--- config.mk ---
export PLATFORM = ihp-sg13g2
export DESIGN_NAME = spi_master_ctrl
export DESIGN_NICKNAME = d
export VERILOG_FILES = /design/src/rtl/spi_master_ctrl_pkg.sv /design/src/rtl/decoder_c.sv /design/src/rtl/spi_clk_div.sv /design/src/rtl/spi_master_ctrl.sv
export SDC_FILE = /design/constraint.sdc
export NUM_CORES = 1
export LEC_CHECK = 0
export ABC_AREA = 1
export BUFFER_PORTS_ARGS = -buffer_cell sg13g2_buf_2
export CAP_MARGIN = 20
export CORE_MARGIN = 20
export CORE_UTILIZATION = 57
export CTS_CLUSTER_SIZE = 5
export DETAILED_ROUTE_END_ITERATION = 12
export HOLD_SLACK_MARGIN = 0.02
export PLACE_DENSITY = 0.89
export SKIP_LAST_GASP = 1
export SLEW_MARGIN = 20
export SYNTH_ARGS = -nofsm -noshare
export SYNTH_HDL_FRONTEND = slang
export SYNTH_HIERARCHICAL = 1
export SYNTH_SLANG_ARGS = --single-unit
--- constraint.sdc ---
create_clock -name clk -period 2.1 [get_ports clk]
set_clock_uncertainty 0.2 [all_clocks]
set_input_delay 0.42 -clock clk [delete_from_list [all_inputs] [get_ports clk]]
set_output_delay 0.42 -clock clk [all_outputs]
set_load 0.02 [all_outputs]
--- src/rtl/spi_master_ctrl_pkg.sv ---
// Shared types and helpers for the SPI master transaction controller.
// Imported by the controller, its clock divider and the select decoder.
package spi_master_ctrl_pkg;

  typedef enum logic [1:0] {
    IDLE,
    SETUP,
    XFER,
    HOLD
  } SPI_MASTER_STATE;

  function automatic int max(input int a, input int b);
    return (a > b) ? a : b;
  endfunction

endpackage

--- src/rtl/decoder_c.sv ---
// Binary-to-one-hot decoder with enable.
// Out-of-range indices decode to all zeros.
module decoder_c #(
  parameter int OUT_W = 4,
  parameter int IN_W  = 2
) (
  input  logic            en_i,
  input  logic [IN_W-1:0] sel_i,
  output logic [OUT_W-1:0] dec_o
);

  always_comb begin
    dec_o = '0;
    if (en_i) begin
      dec_o = OUT_W'(1) << sel_i;
    end
  end

endmodule

--- src/rtl/spi_clk_div.sv ---
// Half-period divider: pulses tick once every div+1 clk cycles.
// clear restarts the count so the first half-period is a full one.
module spi_clk_div #(
  parameter int div_width = 8
) (
  input  logic                 clk,
  input  logic                 rst,
  input  logic                 clear,
  input  logic [div_width-1:0] div,
  output logic                 tick
);

  logic [div_width-1:0] cnt_q, cnt_d;

  assign tick = (cnt_q == div);

  // wraps at div, so div = all-ones never overflows
  always_comb begin
    cnt_d = cnt_q + div_width'(1);
    if (tick || clear) begin
      cnt_d = '0;
    end
  end

  always_ff @(posedge clk) begin
    if (rst) begin
      cnt_q <= '0;
    end else begin
      cnt_q <= cnt_d;
    end
  end

endmodule

--- src/rtl/spi_master_ctrl.sv ---
// SPI master transaction controller: latches a request, runs SETUP/XFER/HOLD,
// shifts MSB-first and reports a one-cycle done pulse back in IDLE.
module spi_master_ctrl
  import spi_master_ctrl_pkg::*;
#(
  parameter int word_width = 8,
  parameter int SS_width   = 4,
  parameter int div_width  = 8
) (
  input  logic                                 clk,
  input  logic                                 rst,
  input  logic                                 start,
  input  logic [max($clog2(SS_width), 1)-1:0]  ss_sel,
  input  logic                                 cpol,
  input  logic                                 cpha,
  input  logic [div_width-1:0]                 div,
  input  logic [word_width-1:0]                tx_data,
  output logic [word_width-1:0]                rx_data,
  output logic                                 busy,
  output logic                                 done,
  output logic                                 SCLK,
  output logic                                 MOSI,
  input  logic                                 MISO,
  output logic [SS_width-1:0]                  SS_OUT
);

  localparam int SSW = max($clog2(SS_width), 1);
  localparam int EW  = $clog2(2 * word_width + 1);
  localparam logic [EW-1:0] LAST_E = EW'(2 * word_width);
  localparam logic [EW-1:0] FIRST_TX_E = EW'(3);

  SPI_MASTER_STATE state_q, state_d;

  logic                  cpol_q, cpol_d;
  logic                  cpha_q, cpha_d;
  logic [div_width-1:0]  div_q, div_d;
  logic [SSW-1:0]        sel_q, sel_d;
  logic [word_width-1:0] tx_q, tx_d;
  logic [word_width-1:0] rx_q, rx_d;
  logic [word_width-1:0] rxo_q, rxo_d;
  logic [EW-1:0]         e_q, e_d;
  logic                  sclk_q, sclk_d;
  logic                  done_q, done_d;
  logic                  busy_q, busy_d;
  logic                  clear;
  logic                  tick;

  spi_clk_div #(
    .div_width(div_width)
  ) u_div (
    .clk  (clk),
    .rst  (rst),
    .clear(clear),
    .div  (div_q),
    .tick (tick)
  );

  decoder_c #(
    .OUT_W(SS_width),
    .IN_W (SSW)
  ) u_ss (
    .en_i (busy_q),
    .sel_i(sel_q),
    .dec_o(SS_OUT)
  );

  always_comb begin
    state_d = state_q;
    cpol_d  = cpol_q;
    cpha_d  = cpha_q;
    div_d   = div_q;
    sel_d   = sel_q;
    tx_d    = tx_q;
    rx_d    = rx_q;
    rxo_d   = rxo_q;
    e_d     = e_q;
    sclk_d  = sclk_q;
    done_d  = 1'b0;
    clear   = 1'b0;
    unique case (state_q)
      IDLE: begin
        if (start) begin
          state_d = SETUP;
          cpol_d  = cpol;
          cpha_d  = cpha;
          div_d   = div;
          sel_d   = ss_sel;
          tx_d    = tx_data;
          rx_d    = '0;
          e_d     = '0;
          sclk_d  = cpol;
          clear   = 1'b1;
        end
      end
      SETUP: begin
        if (tick) begin
          state_d = XFER;
        end
      end
      XFER: begin
        if (tick) begin
          e_d    = e_q + EW'(1);
          sclk_d = ~sclk_q;
          // odd index = leading edge, even = trailing edge
          if (e_d[0]) begin
            if (!cpha_q) begin
              rx_d = {rx_q[word_width-2:0], MISO};
            end else if (e_d >= FIRST_TX_E) begin
              tx_d = tx_q << 1;
            end
          end else begin
            if (!cpha_q) begin
              tx_d = tx_q << 1;
            end else begin
              rx_d = {rx_q[word_width-2:0], MISO};
            end
          end
          if (e_d == LAST_E) begin
            state_d = HOLD;
          end
        end
      end
      HOLD: begin
        if (tick) begin
          state_d = IDLE;
          rxo_d   = rx_q;
          done_d  = 1'b1;
        end
      end
      default: begin
        state_d = IDLE;
      end
    endcase
    busy_d = (state_d != IDLE);
  end

  always_ff @(posedge clk) begin
    if (rst) begin
      state_q <= IDLE;
      cpol_q  <= 1'b0;
      cpha_q  <= 1'b0;
      div_q   <= '0;
      sel_q   <= '0;
      tx_q    <= '0;
      rx_q    <= '0;
      rxo_q   <= '0;
      e_q     <= '0;
      sclk_q  <= 1'b0;
      done_q  <= 1'b0;
      busy_q  <= 1'b0;
    end else begin
      state_q <= state_d;
      cpol_q  <= cpol_d;
      cpha_q  <= cpha_d;
      div_q   <= div_d;
      sel_q   <= sel_d;
      tx_q    <= tx_d;
      rx_q    <= rx_d;
      rxo_q   <= rxo_d;
      e_q     <= e_d;
      sclk_q  <= sclk_d;
      done_q  <= done_d;
      busy_q  <= busy_d;
    end
  end

  assign rx_data = rxo_q;
  assign busy    = busy_q;
  assign done    = done_q;
  assign SCLK    = sclk_q;
  assign MOSI    = tx_q[word_width-1];

endmodule

--- ihp-sg13g2_excerpts/config.mk ---
# Some lines of ihp-sg13g2/config.mk
# The design's config.mk overrides what is set with ?=.
export DONT_USE_CELLS += \
sg13g2_lgcp_1 \
sg13g2_sighold \
sg13g2_slgcp_1 \
sg13g2_dfrbp_2
export MIN_ROUTING_LAYER    ?= Metal2
export MAX_ROUTING_LAYER    ?= Metal5
--- ihp-sg13g2_excerpts/tech.lef ---
# Some lines of ihp-sg13g2/lef/sg13g2_tech.lef
LAYER Metal2
  TYPE ROUTING ;
  DIRECTION VERTICAL ;
  PITCH 0.48 ;
  WIDTH 0.20 ;
END Metal2
LAYER Metal3
  TYPE ROUTING ;
  DIRECTION HORIZONTAL ;
  PITCH 0.42 ;
  WIDTH 0.20 ;
END Metal3
LAYER Metal4
  TYPE ROUTING ;
  DIRECTION VERTICAL ;
  PITCH 0.48 ;
  WIDTH 0.20 ;
END Metal4
LAYER Metal5
  TYPE ROUTING ;
  DIRECTION HORIZONTAL ;
  PITCH 0.42 ;
  WIDTH 0.20 ;
END Metal5
# Some lines of ihp-sg13g2/lef/sg13g2_stdcell.lef
SITE CoreSite
  CLASS CORE ;
  SIZE 0.48 BY 3.78 ;
END CoreSite
--- ihp-sg13g2_excerpts/setRC.tcl ---
# Some lines of ihp-sg13g2/setRC.tcl
# Resistance in kohm and capacitance in pF, per um of wire. Final timing uses extracted values instead.
set_layer_rc -layer Metal2 -resistance 2.53519E-03 -capacitance 1.69121E-04
set_layer_rc -layer Metal3 -resistance 1.54329E-03 -capacitance 1.82832E-04
set_layer_rc -layer Metal4 -resistance 6.31424E-04 -capacitance 1.66454E-04
set_layer_rc -layer Metal5 -resistance 6.84051E-04 -capacitance 8.57431E-05
set_wire_rc -signal -resistance 2.07259E-03 -capacitance 1.73072E-04
set_wire_rc -clock -resistance 2.48603E-03 -capacitance 1.44812E-04
--- ihp-sg13g2_excerpts/cells.lib ---
/* Parts of the Liberty data used for synthesis and timing (excerpt, values as in the source). It
   holds, for a selection of cell families, the type with the most total area after synthesis of the
   first run. It also covers part of the worst setup path after synthesis of the first run. Some of
   that path's arcs have their delay table, in full. Everything else is left out. */
/* ihp-sg13g2/lib/sg13g2_stdcell_typ_1p20V_25C.lib */
library (sg13g2_stdcell_typ_1p20V_25C) {
  delay_model : table_lookup;
  capacitive_load_unit (1,pf);
  leakage_power_unit : "1pW";
  time_unit : "1ns";
  voltage_unit : "1V";
  nom_temperature : 25;
  nom_voltage : 1.2;
  operating_conditions (sg13g2_stdcell_typ_1p20V_25C) {
    process : 1;
    temperature : 25;
    voltage : 1.2;
  }
  lu_table_template (TIMING_DELAY_7x7ds1) {
    variable_1 : input_net_transition;
    variable_2 : total_output_net_capacitance;
  }
  cell (sg13g2_a21oi_1) {
    area : 9.072;
    cell_leakage_power : 114.477;
    pin (Y) {
      direction : "output";
      function : "!((A1*A2)+B1)";
    }
    pin (A1) {
      direction : "input";
      capacitance : 0.00301392;
      rise_capacitance : 0.00298592;
      fall_capacitance : 0.00304192;
    }
    pin (A2) {
      direction : "input";
      capacitance : 0.00304949;
      rise_capacitance : 0.00309582;
      fall_capacitance : 0.00300316;
    }
    pin (B1) {
      direction : "input";
      capacitance : 0.00287829;
      rise_capacitance : 0.0029488;
      fall_capacitance : 0.00280779;
    }
  }
  cell (sg13g2_dfrbpq_1) {
    area : 48.9888;
    cell_leakage_power : 510.516;
    pin (Q) {
      direction : "output";
      function : "IQ";
      timing () {
        related_pin : "CLK";
        timing_sense : non_unate;
        timing_type : rising_edge;
        cell_rise (TIMING_DELAY_7x7ds1) {
          index_1 ("0.0186, 0.0966, 0.174, 0.3294, 0.6408, 1.263, 2.5074");
          index_2 ("0.001, 0.0234, 0.039, 0.0648, 0.108, 0.18, 0.3");
          values ( \
            "0.156312, 0.221556, 0.264872, 0.336742, 0.456284, 0.655461, 0.98727", \
            "0.193883, 0.259702, 0.303134, 0.374646, 0.494267, 0.693571, 1.02603", \
            "0.219552, 0.28525, 0.328671, 0.400172, 0.519756, 0.718981, 1.05283", \
            "0.258003, 0.323679, 0.367198, 0.438686, 0.558207, 0.75734, 1.0894", \
            "0.313349, 0.378983, 0.422406, 0.494019, 0.613563, 0.812697, 1.14462", \
            "0.389671, 0.455303, 0.498808, 0.570266, 0.689911, 0.889149, 1.22102", \
            "0.492522, 0.55849, 0.601935, 0.673454, 0.793027, 0.992345, 1.32417" \
          );
        }
      }
    }
    pin (CLK) {
      direction : "input";
      capacitance : 0.00276968;
      rise_capacitance : 0.00296935;
      fall_capacitance : 0.00253673;
    }
    pin (D) {
      direction : "input";
      capacitance : 0.00141962;
      rise_capacitance : 0.00140953;
      fall_capacitance : 0.00142972;
    }
    pin (RESET_B) {
      direction : "input";
      capacitance : 0.00508666;
      rise_capacitance : 0.00509659;
      fall_capacitance : 0.00507838;
    }
    ff (IQ,IQN) {
      clear : "RESET_B'";
      clocked_on : "CLK";
      next_state : "D";
    }
  }
  cell (sg13g2_nand2_1) {
    area : 7.2576;
    cell_leakage_power : 81.2456;
    pin (Y) {
      direction : "output";
      function : "!(A*B)";
    }
    pin (A) {
      direction : "input";
      capacitance : 0.00288593;
      rise_capacitance : 0.00292764;
      fall_capacitance : 0.00284422;
    }
    pin (B) {
      direction : "input";
      capacitance : 0.00297812;
      rise_capacitance : 0.00309603;
      fall_capacitance : 0.0028602;
    }
  }
  cell (sg13g2_nor2_1) {
    area : 7.2576;
    pin (Y) {
      direction : "output";
      function : "!(A+B)";
      timing () {
        related_pin : "A";
        timing_sense : negative_unate;
        timing_type : combinational;
        cell_rise (TIMING_DELAY_7x7ds1) {
          index_1 ("0.0186, 0.0966, 0.174, 0.3294, 0.6408, 1.263, 2.5074");
          index_2 ("0.001, 0.0234, 0.039, 0.0648, 0.108, 0.18, 0.3");
          values ( \
            "0.0419479, 0.172917, 0.262696, 0.410879, 0.65908, 1.07259, 1.76256", \
            "0.0656106, 0.20404, 0.294121, 0.442904, 0.691418, 1.10509, 1.79543", \
            "0.078468, 0.231196, 0.322426, 0.471306, 0.720053, 1.13415, 1.82326", \
            "0.0942048, 0.278964, 0.376611, 0.528871, 0.778382, 1.19248, 1.88214", \
            "0.113173, 0.354733, 0.468592, 0.635964, 0.89528, 1.31255, 2.0027", \
            "0.138483, 0.462657, 0.607311, 0.806095, 1.09842, 1.54006, 2.23976", \
            "0.171975, 0.607649, 0.801928, 1.06065, 1.41535, 1.92632, 2.68189" \
          );
        }
      }
    }
    pin (A) {
      direction : "input";
      capacitance : 0.00304068;
      rise_capacitance : 0.00301218;
      fall_capacitance : 0.00306918;
    }
    pin (B) {
      direction : "input";
      capacitance : 0.00291906;
      rise_capacitance : 0.00299277;
      fall_capacitance : 0.00284534;
    }
  }
  cell (sg13g2_o21ai_1) {
    area : 9.072;
    cell_leakage_power : 126.64;
    pin (Y) {
      direction : "output";
      function : "!((A1+A2)*B1)";
    }
    pin (A1) {
      direction : "input";
      capacitance : 0.00337155;
      rise_capacitance : 0.00346418;
      fall_capacitance : 0.00327892;
    }
    pin (A2) {
      direction : "input";
      capacitance : 0.0033406;
      rise_capacitance : 0.00352754;
      fall_capacitance : 0.00315366;
    }
    pin (B1) {
      direction : "input";
      capacitance : 0.00320963;
      rise_capacitance : 0.00329962;
      fall_capacitance : 0.00311964;
    }
  }
}
### Word-level counts from Yosys, hierarchy flattened

Cells that the tools add are included.

| storage, ports and cells | value |
|---|---|
| flip-flop bits (word level) | 53 |
| bits in latches | 0 |
| bits in writable memories | 0 |
| bits in read-only memories | 0 |
| input port bits | 24 |
| output and inout port bits | 16 |
| word-level logic and storage cells | 70 |
| memories | 0 |

| cells by class | value |
|---|---|
| add/subtract/negate cells | 2 |
| multiply operators | 0 |
| divide/modulo/power cells | 0 |
| magnitude comparators | 1 |
| equality and inequality tests | 12 |
| shift-type cells | 1 |
| mux-type cells | 29 |
| bitwise gates (word level) | 2 |
| reduce and logical (&&, ||, !) cells | 11 |

Operator list:

| kind | count |
|---|---|
| $mux 8 | 11 |
| $pmux 8 s2 | 2 |
| $ne 3x3->1 const B | 5 |
| $mux 2 | 5 |
| $mux 5 | 2 |
| $pmux 5 s2 | 1 |
| $add 8x1->8 const B | 1 |
| $eq 8x8->1 | 1 |
| $pmux 2 s4 | 1 |
| $reduce_and 6->1 | 1 |
| $add 5x1->5 const B | 1 |
| $eq 5x5->1 const B | 1 |
| $ge 5x2->1 const B | 1 |
| $mux 1 | 5 |
| $reduce_and 5->1 | 1 |
| $eq 2x2->1 const B | 2 |
| $mux 4 | 1 |
| $reduce_and 2->1 | 2 |
| $reduce_bool 2->1 | 2 |
| $reduce_or 2->1 | 2 |
| $shl 1x2->4 const A | 1 |
| $reduce_and 3->1 | 1 |
| $eq 2x1->1 const B | 1 |
| $logic_not 2->1 | 1 |
| 5 further kinds | 6 |

### Longest topological paths before layout

Gate-level depths: netlist of the first run.

| depth | value |
|---|---|
| depth after elaboration | 7 |
| gate-level depth with buffers | 13 |
| mapped depth without buffers | 13 |

### Hierarchy

Netlist of the first run, hierarchy kept.

Modules (own cells, without submodules):

| module | times used | cells an instance | area an instance (um2) | seq. area each (um2) |
|---|---|---|---|---|
| spi_master_ctrl | 1 | 249 | 3886.4 | 2204.5 |
| spi_clk_div | 1 | 56 | 845.5 | 391.9 |
| decoder_c | 1 | 8 | 79.8 | 0.0 |

### Worst setup path before layout of the first run

No wires, ideal clock.

| timing path | value |
|---|---|
| path kind | flip-flop to flip-flop |
| start | register u_div.cnt_q[5] |
| end | register tx_q[7] |
| library setup time | 119 ps |
| arrival time | 1220 ps |
| required time | 1781 ps |
| path slack | 561 ps |
| stages on the path, launching flop included | 14 |
| buffers on the path | 0 |
| clock period less this slack | 1539 ps |
| cell sequence | dfrbpq_1 -> xnor2_1 -> nand2_1 -> nor2_1 -> nand2_1 -> inv_1 -> inv_1 -> nor2_2 -> nor2_2 -> a21oi_2 -> nand2_2 -> inv_4 -> nor2_2 -> nor2_2 |

| between the ends | value |
|---|---|
| longest elaborated chain between the ends | 3 |

RTL lines:

| element | line | source |
|---|---|---|
| from (decl) | spi_clk_div.sv:13 | `logic [div_width-1:0] cnt_q, cnt_d;` |
| from (signal assigned) | spi_clk_div.sv:29 | `cnt_q <= cnt_d;` |
| $eq 8x8->1 | spi_clk_div.sv:15 | `assign tick = (cnt_q == div);` |
| net tick | spi_master_ctrl.sv:46 | `logic tick;` |
| $ne 2x1->1 (no source line) | -- |  |
| $reduce_and 6->1 (no source line) | -- |  |
| to (signal assigned) | spi_master_ctrl.sv:157 | `tx_q <= tx_d;` |
| to (decl) | spi_master_ctrl.sv:38 | `logic [word_width-1:0] tx_q, tx_d;` |

The timed path passes the listed nets, and every way through them passes these cells.
A chain may end at the register's enable or synchronous reset.

### Worst setup path in the final report of the first run

Same ends and word-level chain as after synthesis.

### Use of the excerpt's cells after synthesis of the first run

Instances and area:

| library cell | count | area (um2) |
|---|---|---|
| dfrbpq_1 | 53 | 2596.4 |
| nand2_1 | 48 | 348.4 |
| o21ai_1 | 29 | 263.1 |
| a21oi_1 | 26 | 235.9 |
| nor2_1 | 24 | 174.2 |
| types not in the excerpt (24) | 133 | 1193.8 |
| all cells | 313 | 4811.8 |

### Cell delays on the worst setup path before layout of the first run

No wires, ideal clock.

| start of the path | value |
|---|---|
| path kind | flip-flop to flip-flop |
| launch clock arrival | 0.0000 ns |

Arcs:

| library cell | arc | transitions | slew at the input (ns) | output load (pF) | arc delay (ns) |
|---|---|---|---|---|---|
| dfrbpq_1 | CLK->Q | rise->rise | 0.0000 | 0.0206 | 0.2044 |
| xnor2_1 | A->Y | rise->rise | 0.0925 | 0.0031 | 0.1087 |
| nand2_1 | B->Y | rise->fall | 0.0622 | 0.0031 | 0.0580 |
| nor2_1 | A->Y | fall->rise | 0.0376 | 0.0062 | 0.0785 |
| nand2_1 | B->Y | rise->fall | 0.0721 | 0.0083 | 0.0852 |
| inv_1 | A->Y | fall->rise | 0.0668 | 0.0084 | 0.0586 |
| inv_1 | A->Y | rise->fall | 0.0508 | 0.0090 | 0.0504 |
| nor2_2 | A->Y | fall->rise | 0.0394 | 0.0149 | 0.0882 |
| nor2_2 | B->Y | rise->fall | 0.0822 | 0.0286 | 0.0869 |
| a21oi_2 | B1->Y | fall->rise | 0.0625 | 0.0309 | 0.1476 |
| nand2_2 | B->Y | rise->fall | 0.1551 | 0.0167 | 0.1109 |
| inv_4 | A->Y | fall->rise | 0.0784 | 0.0345 | 0.0600 |
| nor2_2 | B->Y | rise->fall | 0.0518 | 0.0058 | 0.0357 |
| nor2_2 | A->Y | fall->rise | 0.0380 | 0.0014 | 0.0464 |

| end of the path | value |
|---|---|
| arrival time | 1.2196 ns |
| required time | 1.7805 ns |
| path slack | 0.5609 ns |

==> results.yml, run 1 <==
run_status:
  status: "finished, final reports clean"
final_layout:
  antenna_cells: 0
  nNetsFinal: 447
  drive_gt1_frac: 0.191
  multi_input_area_mm2: 0.00188
  final_area_mm2: 0.00575
  syn_to_final_growth_pct: 19.5
  regArea_mm2: 0.00260
  fillerInstances: 386
yosys:
  syn-mean-instance-area_um2: 15.4
  ys_dominant_reg_cell: "dfrbpq_1"
  synth_area_leaders: "dfrbpq_1, nand2_1, o21ai_1, a21oi_1, inv_1"
  yosys_warnings: 5
  synth_largest_area_cell: "dfrbpq_1"
  yosysTopAreaCellShare: 0.540
  syn_area_mm2: 0.00481
  synth.distinct_cells: 29
  synth_compound_area_frac: 0.115
  syn_inst: 313
  synth-simple-area-share: 0.245
  synth_xor_area_frac: 0.0302
  muxShareOfSynthArea: 0
  synth_most_common_cell: "dfrbpq_1"
  synth.yosys.seq_area_share: 0.540
  netlist_top_cells_count: "dfrbpq_1, nand2_1, inv_1"
  synth_comb_area_leader: "simple AND/OR/NAND/NOR gates"
  ys_ff_latch: 53
placed_design:
  pre_cts_ws_ns: 0.309
  dp.final_hpwl_um: 6100
  gp_congestion: 0.522
  io_buffers: 39
  post_dp_cell_area_mm2: 0.00560
clock_network:
  postCtsSetupBuffers: 0
  cts_buffers: 9
  cts.repair.resized: 0
  clkSlewWorstSetupHoldPaths_ns: 0.05
  clkSinkCount: 53
  cts_tree: "done"
  clock_latency_ns: 0.23
  cts_buffer_depth: 2
  htreeDepth: 3
  hold_buffers: 0
  cts_root_buf: "buf_4"
floorplanning:
  io_pins: 40
  dieArea_mm2: 0.0174
  dieHeight_um: 132
  initial_core_util: 0.604
  row_count: 23
  coreArea_mm2: 0.00797
  tap_cells: 0
  die_w_um: 132
route:
  wl_metal4_um: 165
  firstDrtPassIters: 4
  avgRoutedWirePerCell_um: 18.4
  avgViaCountPerCell: 5.09
  vias: 2158
  highest_layer: "Metal4"
  ant_nets: 0
  drcViolationCount: 0
  metal2Wirelength_um: 4370
  drt_wl_total_um: 7810
  route.metal3.wl_um: 3280
  drtIter0Drc: 105
critical_path:
  cp_max_fo: 8
  critical_path_class: "register to register"
  arrival_ns: 1.77
  end_kind: "register"
  required_ns: 2.01
  cp-start-kind: "register"
pwr:
  power_density_mw_per_mm2: 355
  peakVddDrop_mv: 3.51
  totalPowerFinal_uw: 2040
  leakagePower_uw: 0.165
timing:
  hold_violations: 0
  tns_ns: 0
  setup_viol: 0
  tightest_slew_ns: 0.209
  max_slew_margin: 0.916
  fanout_violations: 0
  rsz0062_at_grt: "false"
  post-route-min-period_ns: 1.85
  setup_slack_ns: 0.247
  drv_slew: 0
  timing.fmax_mhz: 540
  period_share: 0.882
grt:
  grt.total_usage: 0.0643
  antenna_found_initial: 0
  overflow: 0
  grt_pass1_vias: 2231
  grt_pass1_wl_um: 12700
  grt_max_degree: 9
job:
  max_cap_violations: 0
min_path:
  hold_class: "register to register"
placed cells by master, fill, tap and decap left out, types with 2 or more instances in the layout:
master / netlist / layout
buf_4: 0 / 9
nor3_1: 13 / 13
nor2_1: 24 / 24
nor2_2: 16 / 16
nor2b_2: 3 / 3
inv_1: 37 / 40
xnor2_1: 9 / 9
nand2b_1: 5 / 5
o21ai_1: 29 / 29
a21oi_1: 26 / 26
tiehi: 2 / 53
buf_2: 0 / 39
inv_2: 4 / 4
inv_4: 3 / 3
dfrbpq_1: 53 / 53
nand2_1: 48 / 48
nand3_1: 13 / 13
nor2b_1: 3 / 3
or2_1: 2 / 2
a221oi_1: 2 / 2
nand2_2: 4 / 4
buf_1: 8 / 17
metal layers:
layer / global-route usage / vias up
Metal5: 0 / -
Metal4: 0.000810 / 0
Metal3: 0.0970 / 27
Metal2: 0.168 / 920
Metal1: - / 1211
sequential cells by signal, indices dropped and copies added, names as in the netlist:
register / count
done: 1
busy: 1
state_q: 2
sel_q: 2
rx_q: 8
cpha_q: 1
tx_q: 8
u_div/cnt_q: 8
div_q: 8
e_q: 5
SCLK: 1
rx_data: 8
path summary, 6_finish.rpt:
check                                                from               endpoint  slack [ns]  depth (start not counted)
worst min register to register      div_q[4]$_SDFFE_PP0P_  div_q[4]$_SDFFE_PP0P_        0.10                          2
worst max register to register  u_div/cnt_q[5]$_SDFF_PP0_   tx_q[7]$_SDFFE_PP0P_        0.25                         14
worst min-delay path                div_q[4]$_SDFFE_PP0P_  div_q[4]$_SDFFE_PP0P_        0.10                          2
worst max-delay path            u_div/cnt_q[5]$_SDFF_PP0_   tx_q[7]$_SDFFE_PP0P_        0.25                         14
stage by stage:
| step | hold WS (ns) | std cells | utilization |
|---|---|---|---|
| 3_3_place_gp | 0.0823 | 412 | 0.703 |
| 4_1_cts | 0.104 | 424 | 0.721 |
| 5_1_grt | 0.127 | 424 | 0.721 |
| 3_5_place_dp | 0.0863 | 412 | 0.703 |
| 2_1_floorplan | 0.0688 | 364 | - |
| 6_report | 0.102 | 424 | 0.721 |
area by class of cell:
type                       count  area share
multi-input combinational    206       0.327
inverter                      44      0.0458
tie                           53      0.0669
timing repair buffer          56      0.0830
sequential                    53       0.452
clock buffer                   9      0.0227
clock inverter                 3     0.00284
worst max-delay path: stages, from the launching register on:
cell and delay [ns]:
dfrbpq_1 0.25, xnor2_1 0.12, nand2_1 0.06, nor2_1 0.12, nand2_1 0.12, inv_1 0.08
inv_1 0.07, nor2_2 0.10, nor2_2 0.10, a21oi_2 0.08, buf_1 0.17, nand2_2 0.12
inv_4 0.07, nor2_2 0.04, nor2_2 0.05
kinds of logic after synthesis:
kind of cell,Yosys count
flops,53
compound gates,59
xor+xnor,10
other cells,2
simple gates,137
buf+inv,52
report_power, final:
part | total (uW) | switching, uW | internal, uW
Clock | 373 | 211 | 162
Combinational | 203 | 121 | 81.3
Sequential | 1470 | 29.9 | 1440
Note: power is estimated with default switching activity, not from simulation.
==> inputs of run 2 (changes only) <==
--- a/config.mk
+++ b/config.mk
@@ -5,18 +5,15 @@
 export SDC_FILE = /design/constraint.sdc
 export NUM_CORES = 1
 export LEC_CHECK = 0
-export ABC_AREA = 1
 export BUFFER_PORTS_ARGS = -buffer_cell sg13g2_buf_2
 export CAP_MARGIN = 20
 export CORE_MARGIN = 20
-export CORE_UTILIZATION = 57
+export CORE_UTILIZATION = 58
 export CTS_CLUSTER_SIZE = 5
 export DETAILED_ROUTE_END_ITERATION = 12
 export HOLD_SLACK_MARGIN = 0.02
-export PLACE_DENSITY = 0.89
+export PLACE_DENSITY = 0.9
 export SKIP_LAST_GASP = 1
-export SLEW_MARGIN = 20
 export SYNTH_ARGS = -nofsm -noshare
 export SYNTH_HDL_FRONTEND = slang
-export SYNTH_HIERARCHICAL = 1
 export SYNTH_SLANG_ARGS = --single-unit
==> run 2 against run 1 <==
  * Flip-flop and latch count is the same
  * Worst hold slack improved by 0.014 ns
  * Clock power about the same
  * Sequential share of layout area decreased by 2.0 points
  * Die area is 3.3% higher
  * Count of clock-buffer cells in the layout unchanged
  * Total power up 8.1%
  * Routed wire length increased by 22%
  * Critical path depth down 9
  * Combinational power up 72%
  * Via count increased by 12%
==> results.yml, run 2 <==
run_status:
  status: "finished, final reports clean"
critical_path:
  slowest_delay_ns: 0.36
  required_ns: 2.01
  end_kind: "register"
  r2r_slack_ns: 0.35
  timing.rr.start: "u_div.cnt_q[6]$_SDFF_PP0_"
  arrival_ns: 1.65
  worstSetupEndpoint: "tx_q[2]$_SDFFE_PP0P_"
  cp_max_fo: 8
  regToRegEndpoint: "tx_q[2]$_SDFFE_PP0P_"
  critical_path_class: "register to register"
  cp_slowest_cell: "nor4_2"
  setup.worst_path.start: "u_div.cnt_q[6]$_SDFF_PP0_"
  worstRegToRegCells: 5
  cp-start-kind: "register"
  crit_chain: "xor2_1, nor4_2, nand2_2, o21ai_1, a21o_1"
timing:
  drv_slew: 0
  post-route-min-period_ns: 1.75
  fanout_violations: 0
  tns_ns: 0
  fin_hold_ws_ns: 0.116
  setup_viol: 0
  timing.fmax_mhz: 573
  rsz0062_at_grt: "false"
  tightest_slew_ns: 0.381
  period_share: 0.831
  hold_violations: 0
  max_slew_margin: 0.848
grt:
  grt_pass1_wl_um: 15200
  grt.total_usage: 0.0754
  overflow: 0
  grt_pass1_vias: 2455
  antenna_found_initial: 0
  grt_max_degree: 9
final_layout:
  final_cell_mix: "dfrbpq_1, tiehi, buf_2"
  drive_gt1_frac: 0.130
  syn_to_final_growth_pct: 17.2
  nNetsFinal: 439
  fillerInstances: 391
  antenna_cells: 0
floorplanning:
  initial_core_util: 0.604
  dieHeight_um: 134
  dieArea_mm2: 0.0180
  row_count: 24
  tap_cells: 0
  die_w_um: 134
  io_pins: 40
  coreArea_mm2: 0.00849
yosys:
  synth_area_leaders: "dfrbpq_1, nand3_1, nand2_1, a21oi_1, xor2_1"
  syn-mean-instance-area_um2: 16.7
  yosys_warnings: 1
  syn_area_mm2: 0.00513
  synth_most_common_cell: "dfrbpq_1"
  ys_dominant_reg_cell: "dfrbpq_1"
  yosysTopAreaCellShare: 0.506
  synth_largest_area_cell: "dfrbpq_1"
  synth.distinct_cells: 30
  syn_inst: 308
  synth.yosys.seq_area_share: 0.506
  ys_ff_latch: 53
  netlist_top_cells_count: "dfrbpq_1, nand2_1, nand3_1"
clock_network:
  cts.repair.resized: 0
  cts_buffer_depth: 2
  clkSinkCount: 53
  postCtsSetupBuffers: 0
  cts_root_buf: "buf_4"
  cts_tree: "done"
  hold_buffers: 0
  htreeDepth: 3
  cts_buffers: 9
  clock_latency_ns: 0.24
  clkSlewWorstSetupHoldPaths_ns: 0.05
min_path:
  whs_path_depth: 2
  hold_class: "register to register"
route:
  firstDrtPassIters: 4
  drtIter0Drc: 137
  avgViaCountPerCell: 5.81
  avgRoutedWirePerCell_um: 22.9
  vias: 2418
  drcViolationCount: 0
  ant_nets: 0
  drt_wl_total_um: 9540
placed_design:
  io_buffers: 39
  gp_congestion: 0.502
  dp.final_hpwl_um: 7650
pwr:
  switchingPower_uw: 468
  p_seq_frac: 0.672
  p_comb_frac: 0.158
  cell_internal_pwr_uw: 1740
  power_density_mw_per_mm2: 368
  clkPwrFrac: 0.170
  leakagePower_uw: 0.184
  p_sw_frac: 0.212
  peakVddDrop_mv: 3.32
job:
  max_cap_violations: 0
-- run 2: kinds of logic (layout without fill, tap and decap cells) --
kind of cell	count (synthesis)	after routing	share of synthesized area
and+or+nand+nor	144	144	0.255
xor gates and xnor gates	17	17	0.0481
other	1	53	0.00142
AOI/OAI and AO/OA	52	52	0.112
buffers and inverters	33	89	0.0481
muxes	8	8	0.0283
DFF	53	53	0.506
-- run 2: final cells by class --
cell class	instances	area, um^2	share of cell area
clock buffers	9	131	0.0217
tie cells	53	385	0.0640
multi-input cells	221	2280	0.379
flip-flops and latches	53	2600	0.432
inverters	15	81.6	0.0136
clock inverters	3	16.3	0.00272
repair buffers	62	521	0.0867
-- run 2: how the worst min path moves through the flow --
stage                                     start                    end
after floorplan            rx_q[7]$_SDFFE_PP0P_   rx_q[7]$_SDFFE_PP0P_
after global placement     rx_q[7]$_SDFFE_PP0P_   rx_q[7]$_SDFFE_PP0P_
after detailed placement   rx_q[7]$_SDFFE_PP0P_   rx_q[7]$_SDFFE_PP0P_
after CTS                 div_q[3]$_SDFFE_PP0P_  div_q[3]$_SDFFE_PP0P_
after global routing                        rst   tx_q[0]$_SDFFE_PP0P_
final                     div_q[3]$_SDFFE_PP0P_  div_q[3]$_SDFFE_PP0P_
-- run 2: per-stage QoR --
stage | instance area (um^2) | utilization | std cells | setup WS, ns | total power (uW)
6_report | 6010 | 0.708 | 416 | 0.355 | 2210
5_1_grt | 6010 | 0.708 | 416 | 0.224 | 2290
4_1_cts | 6010 | 0.708 | 416 | 0.348 | 2220
3_5_place_dp | 5860 | 0.690 | 404 | 0.368 | 1850
3_3_place_gp | 5860 | 0.690 | 404 | 0.471 | 1830
2_1_floorplan | 5510 | - | 360 | 0.692 | 1760
-- run 2: power by group through the flow --
stage	sequential (uW)	clock (uW)	combinational (uW)
floorplan	1500	0	261
global placement	1500	0	330
detailed placement	1500	0	342
CTS	1480	392	344
global route	1490	423	382
finish	1480	376	349
-- run 2: routing by layer --
layer   wire length [um]  global-route usage  share of wire  up-vias
Metal2              5310               0.212           0.56     1069
Metal3              3860               0.104           0.40       71
Metal1                 -                   -              -     1278
Metal5                 0                   0              0        -
Metal4               373            0.000533          0.039        0
-- run 2: critical path, delay by kind of cell, from the launching register on --
family,cells,cell delay (ns)
XOR/XNOR,1,0.13
AO/OA/AOI/OAI,2,0.56
flip-flops,1,0.22
AND/OR/NAND/NOR,2,0.52
==> inputs of run 3 (changes only) <==
--- a/config.mk
+++ b/config.mk
@@ -8,11 +8,11 @@
 export BUFFER_PORTS_ARGS = -buffer_cell sg13g2_buf_2
 export CAP_MARGIN = 20
 export CORE_MARGIN = 20
-export CORE_UTILIZATION = 58
+export CORE_UTILIZATION = 52
 export CTS_CLUSTER_SIZE = 5
 export DETAILED_ROUTE_END_ITERATION = 12
 export HOLD_SLACK_MARGIN = 0.02
-export PLACE_DENSITY = 0.9
+export PLACE_DENSITY = 0.86
 export SKIP_LAST_GASP = 1
 export SYNTH_ARGS = -nofsm -noshare
 export SYNTH_HDL_FRONTEND = slang
==> constraint.sdc (replaced) <==
create_clock -name clk -period 1.5 [get_ports clk]
set_clock_uncertainty 0.2 [all_clocks]
set_input_delay 0.3 -clock clk [delete_from_list [all_inputs] [get_ports clk]]
set_output_delay 0.3 -clock clk [all_outputs]
set_load 0.02 [all_outputs]
==> run 3 against run 2 <==
  * Design area is 4.4% higher
  * Sequential share of layout area is 1.7 points lower
  * Count of clock-buffer cells in the layout stayed put
  * Routed wire length is 1.2% lower
  * Non-clock buffer count is 23 higher
  * Combinational power is 69% higher
  * Flip-flop and latch count stayed put
  * Critical path type unchanged
  * Largest cell class unchanged
==> results.yml, run 3 (synthesis results as in run 2) <==
run_status:
  status: "finished, final reports clean"
floorplanning:
  die_w_um: 139
  row_count: 25
  initial_core_util: 0.549
  coreArea_mm2: 0.00934
  io_pins: 40
  dieHeight_um: 139
  tap_cells: 0
  dieArea_mm2: 0.0194
final_layout:
  final_cell_mix: "tiehi, dfrbpq_1, buf_2"
  stdcell_count: 439
  nNetsFinal: 462
  final_common_cell: "tiehi"
  drive_gt1_frac: 0.155
  syn_to_final_growth_pct: 22.4
  fillerInstances: 479
  multi_input_area_mm2: 0.00228
  regArea_mm2: 0.00260
  postLayoutCoreUtil: 0.672
  antenna_cells: 0
grt:
  grt.metal4_usage: 0
  grt_max_degree: 9
  grt.total_usage: 0.0654
  grtUsagemetal3: 0.102
  grt_util_metal2: 0.168
  grt_pass1_vias: 2353
  grt_busiest_layer: "Metal2"
  antenna_found_initial: 0
  overflow: 0
  grt_pass1_wl_um: 14500
clock_network:
  clock_latency_ns: 0.23
  cts_buffers: 9
  clkSinkCount: 53
  cts_buffer_depth: 2
  htreeDepth: 3
  clkSlewWorstSetupHoldPaths_ns: 0.05
  cts_root_buf: "buf_4"
  cts_tree: "done"
route:
  drt_wl_total_um: 9430
  avgRoutedWirePerCell_um: 21.5
  ant_nets: 0
  drcViolationCount: 0
  firstDrtPassIters: 4
  vias: 2479
  avgViaCountPerCell: 5.65
  drtIter0Drc: 156
critical_path:
  worstRegToRegCells: 7
  critical_path_class: "register to register"
  cp_common_cell: "nand3_1"
  cp-start-kind: "register"
  r2r_slack_ns: 0.06
  cp_max_fo: 7
  regToRegEndpoint: "e_q[4]$_SDFFE_PP0P_"
  slowest_delay_ns: 0.20
  required_ns: 1.41
  critical_path.top_delay_family: "simple AND/OR/NAND/NOR gates"
  cp_slowest_cell: "dfrbpq_2"
  timing.rr.start: "u_div.cnt_q[2]$_SDFF_PP0_"
  arrival_ns: 1.35
  end_kind: "register"
  crit_chain: "xor2_1, nor4_2, buf_2, nand3_1, buf_4, or4_1, nand3_1"
  critical_path_buf_inv_count: 2
pwr:
  p_seq_frac: 0.650
  clkPwrFrac: 0.165
  power_density_mw_per_mm2: 508
  peakVddDrop_mv: 6.02
  leakagePower_uw: 0.220
  p_sw_frac: 0.211
  cell_internal_pwr_uw: 2520
  p_comb_frac: 0.185
  switchingPower_uw: 674
timing:
  max_slew_margin: 0.914
  tightest_slew_ns: 0.216
  period_share: 0.959
  timing.fmax_mhz: 695
  fanout_violations: 0
  setup_slack_ns: 0.0610
  hold_violations: 0
  fin_hold_ws_ns: 0.0402
  drv_slew: 0
  post-route-min-period_ns: 1.44
  setup_viol: 0
job:
  max_cap_violations: 0
placed_design:
  io_buffers: 39
  dp.final_hpwl_um: 7340
  gp_congestion: 0.499
  pre_cts_ws_ns: -0.0141
  dp.cells: 417
min_path:
  hold_class: "input port to register"
  hp-start: "div[3]"
  whs_path_depth: 3
  worstHoldEndpoint: "div_q[3]$_SDFFE_PP0P_"
run 3: changes by cell type in the layout (fill, tap and decap cells not counted):
cell / change
nor2b_1: -1
and2_2: +1
nor2b_2: +1
and2_1: -1
dfrbpq_2: +3
buf_1: +12
buf_2: +4
dfrbpq_1: -3
buf_4: +2
dlygate4sd3_1: +2
buf_8: +3
run 3: cell type report:
cell class / instances / share of cell area
tie cells: 53 / 0.0613
clock buffers: 9 / 0.0208
multi-input cells: 221 / 0.364
inverters: 15 / 0.0130
repair buffers: 85 / 0.124
flip-flops and latches: 53 / 0.415
clock inverters: 3 / 0.00260
run 3: routing by layer:
metal   vias to the layer above  wire (um)
Metal5                        -          0
Metal3                       93       4070
Metal4                        0        470
Metal2                     1059       4890
Metal1                     1327          -
run 3: worst max path at each step:
stage / start / end / slack, ns / depth (start not counted)
3_3_place_gp: div_q[5]$_SDFFE_PP0P_ / rx_q[6]$_SDFFE_PP0P_ / 0.02 / 7
3_5_place_dp: div_q[5]$_SDFFE_PP0P_ / tx_q[4]$_SDFFE_PP0P_ / -0.01 / 7
2_1_floorplan: u_div.cnt_q[1]$_SDFF_PP0_ / state_q[0]$_SDFF_PP0_ / 0.09 / 7
4_1_cts: div_q[5]$_SDFFE_PP0P_ / rx_q[7]$_SDFFE_PP0P_ / 0.006 / 7
5_1_grt: state_q[0]$_SDFF_PP0_ / tx_q[3]$_SDFFE_PP0P_ / -0.005 / 6
6_report: u_div.cnt_q[2]$_SDFF_PP0_ / e_q[4]$_SDFFE_PP0P_ / 0.06 / 7
run 3: through the flow:
| stage | instance area [um^2] | total power [uW] | TNS (ns) |
|---|---|---|---|
| 3_5_place_dp | 5990 | 2640 | -0.0532 |
| 4_1_cts | 6150 | 3160 | 0 |
| 6_report | 6280 | 3190 | 0 |
| 3_3_place_gp | 5990 | 2610 | 0 |
| 2_1_floorplan | 5510 | 2460 | 0 |
| 5_1_grt | 6280 | 3300 | -0.00498 |
run 3: timing repair:
action,CTS,global route
endpoints found under the setup margin,17,28
gates resized for setup,2,9
pin swaps,0,8
hold endpoints to repair,0,2
setup buffers,0,8
hold buffers,0,2
run 3: power groups by stage:
stage	clock, uW	combinational, uW	sequential [uW]
global placement	0	517	2100
finish	527	590	2070
CTS	544	542	2070
floorplan	0	365	2100
global route	576	642	2080
detailed placement	0	535	2100
run 3: worst min-delay path, delay by kind of cell:
family / cells / cell delay, ns
buffers and inverters: 1 / 0.06
AND/OR/NAND/NOR: 1 / 0.03
AO/OA/AOI/OAI: 1 / 0.05
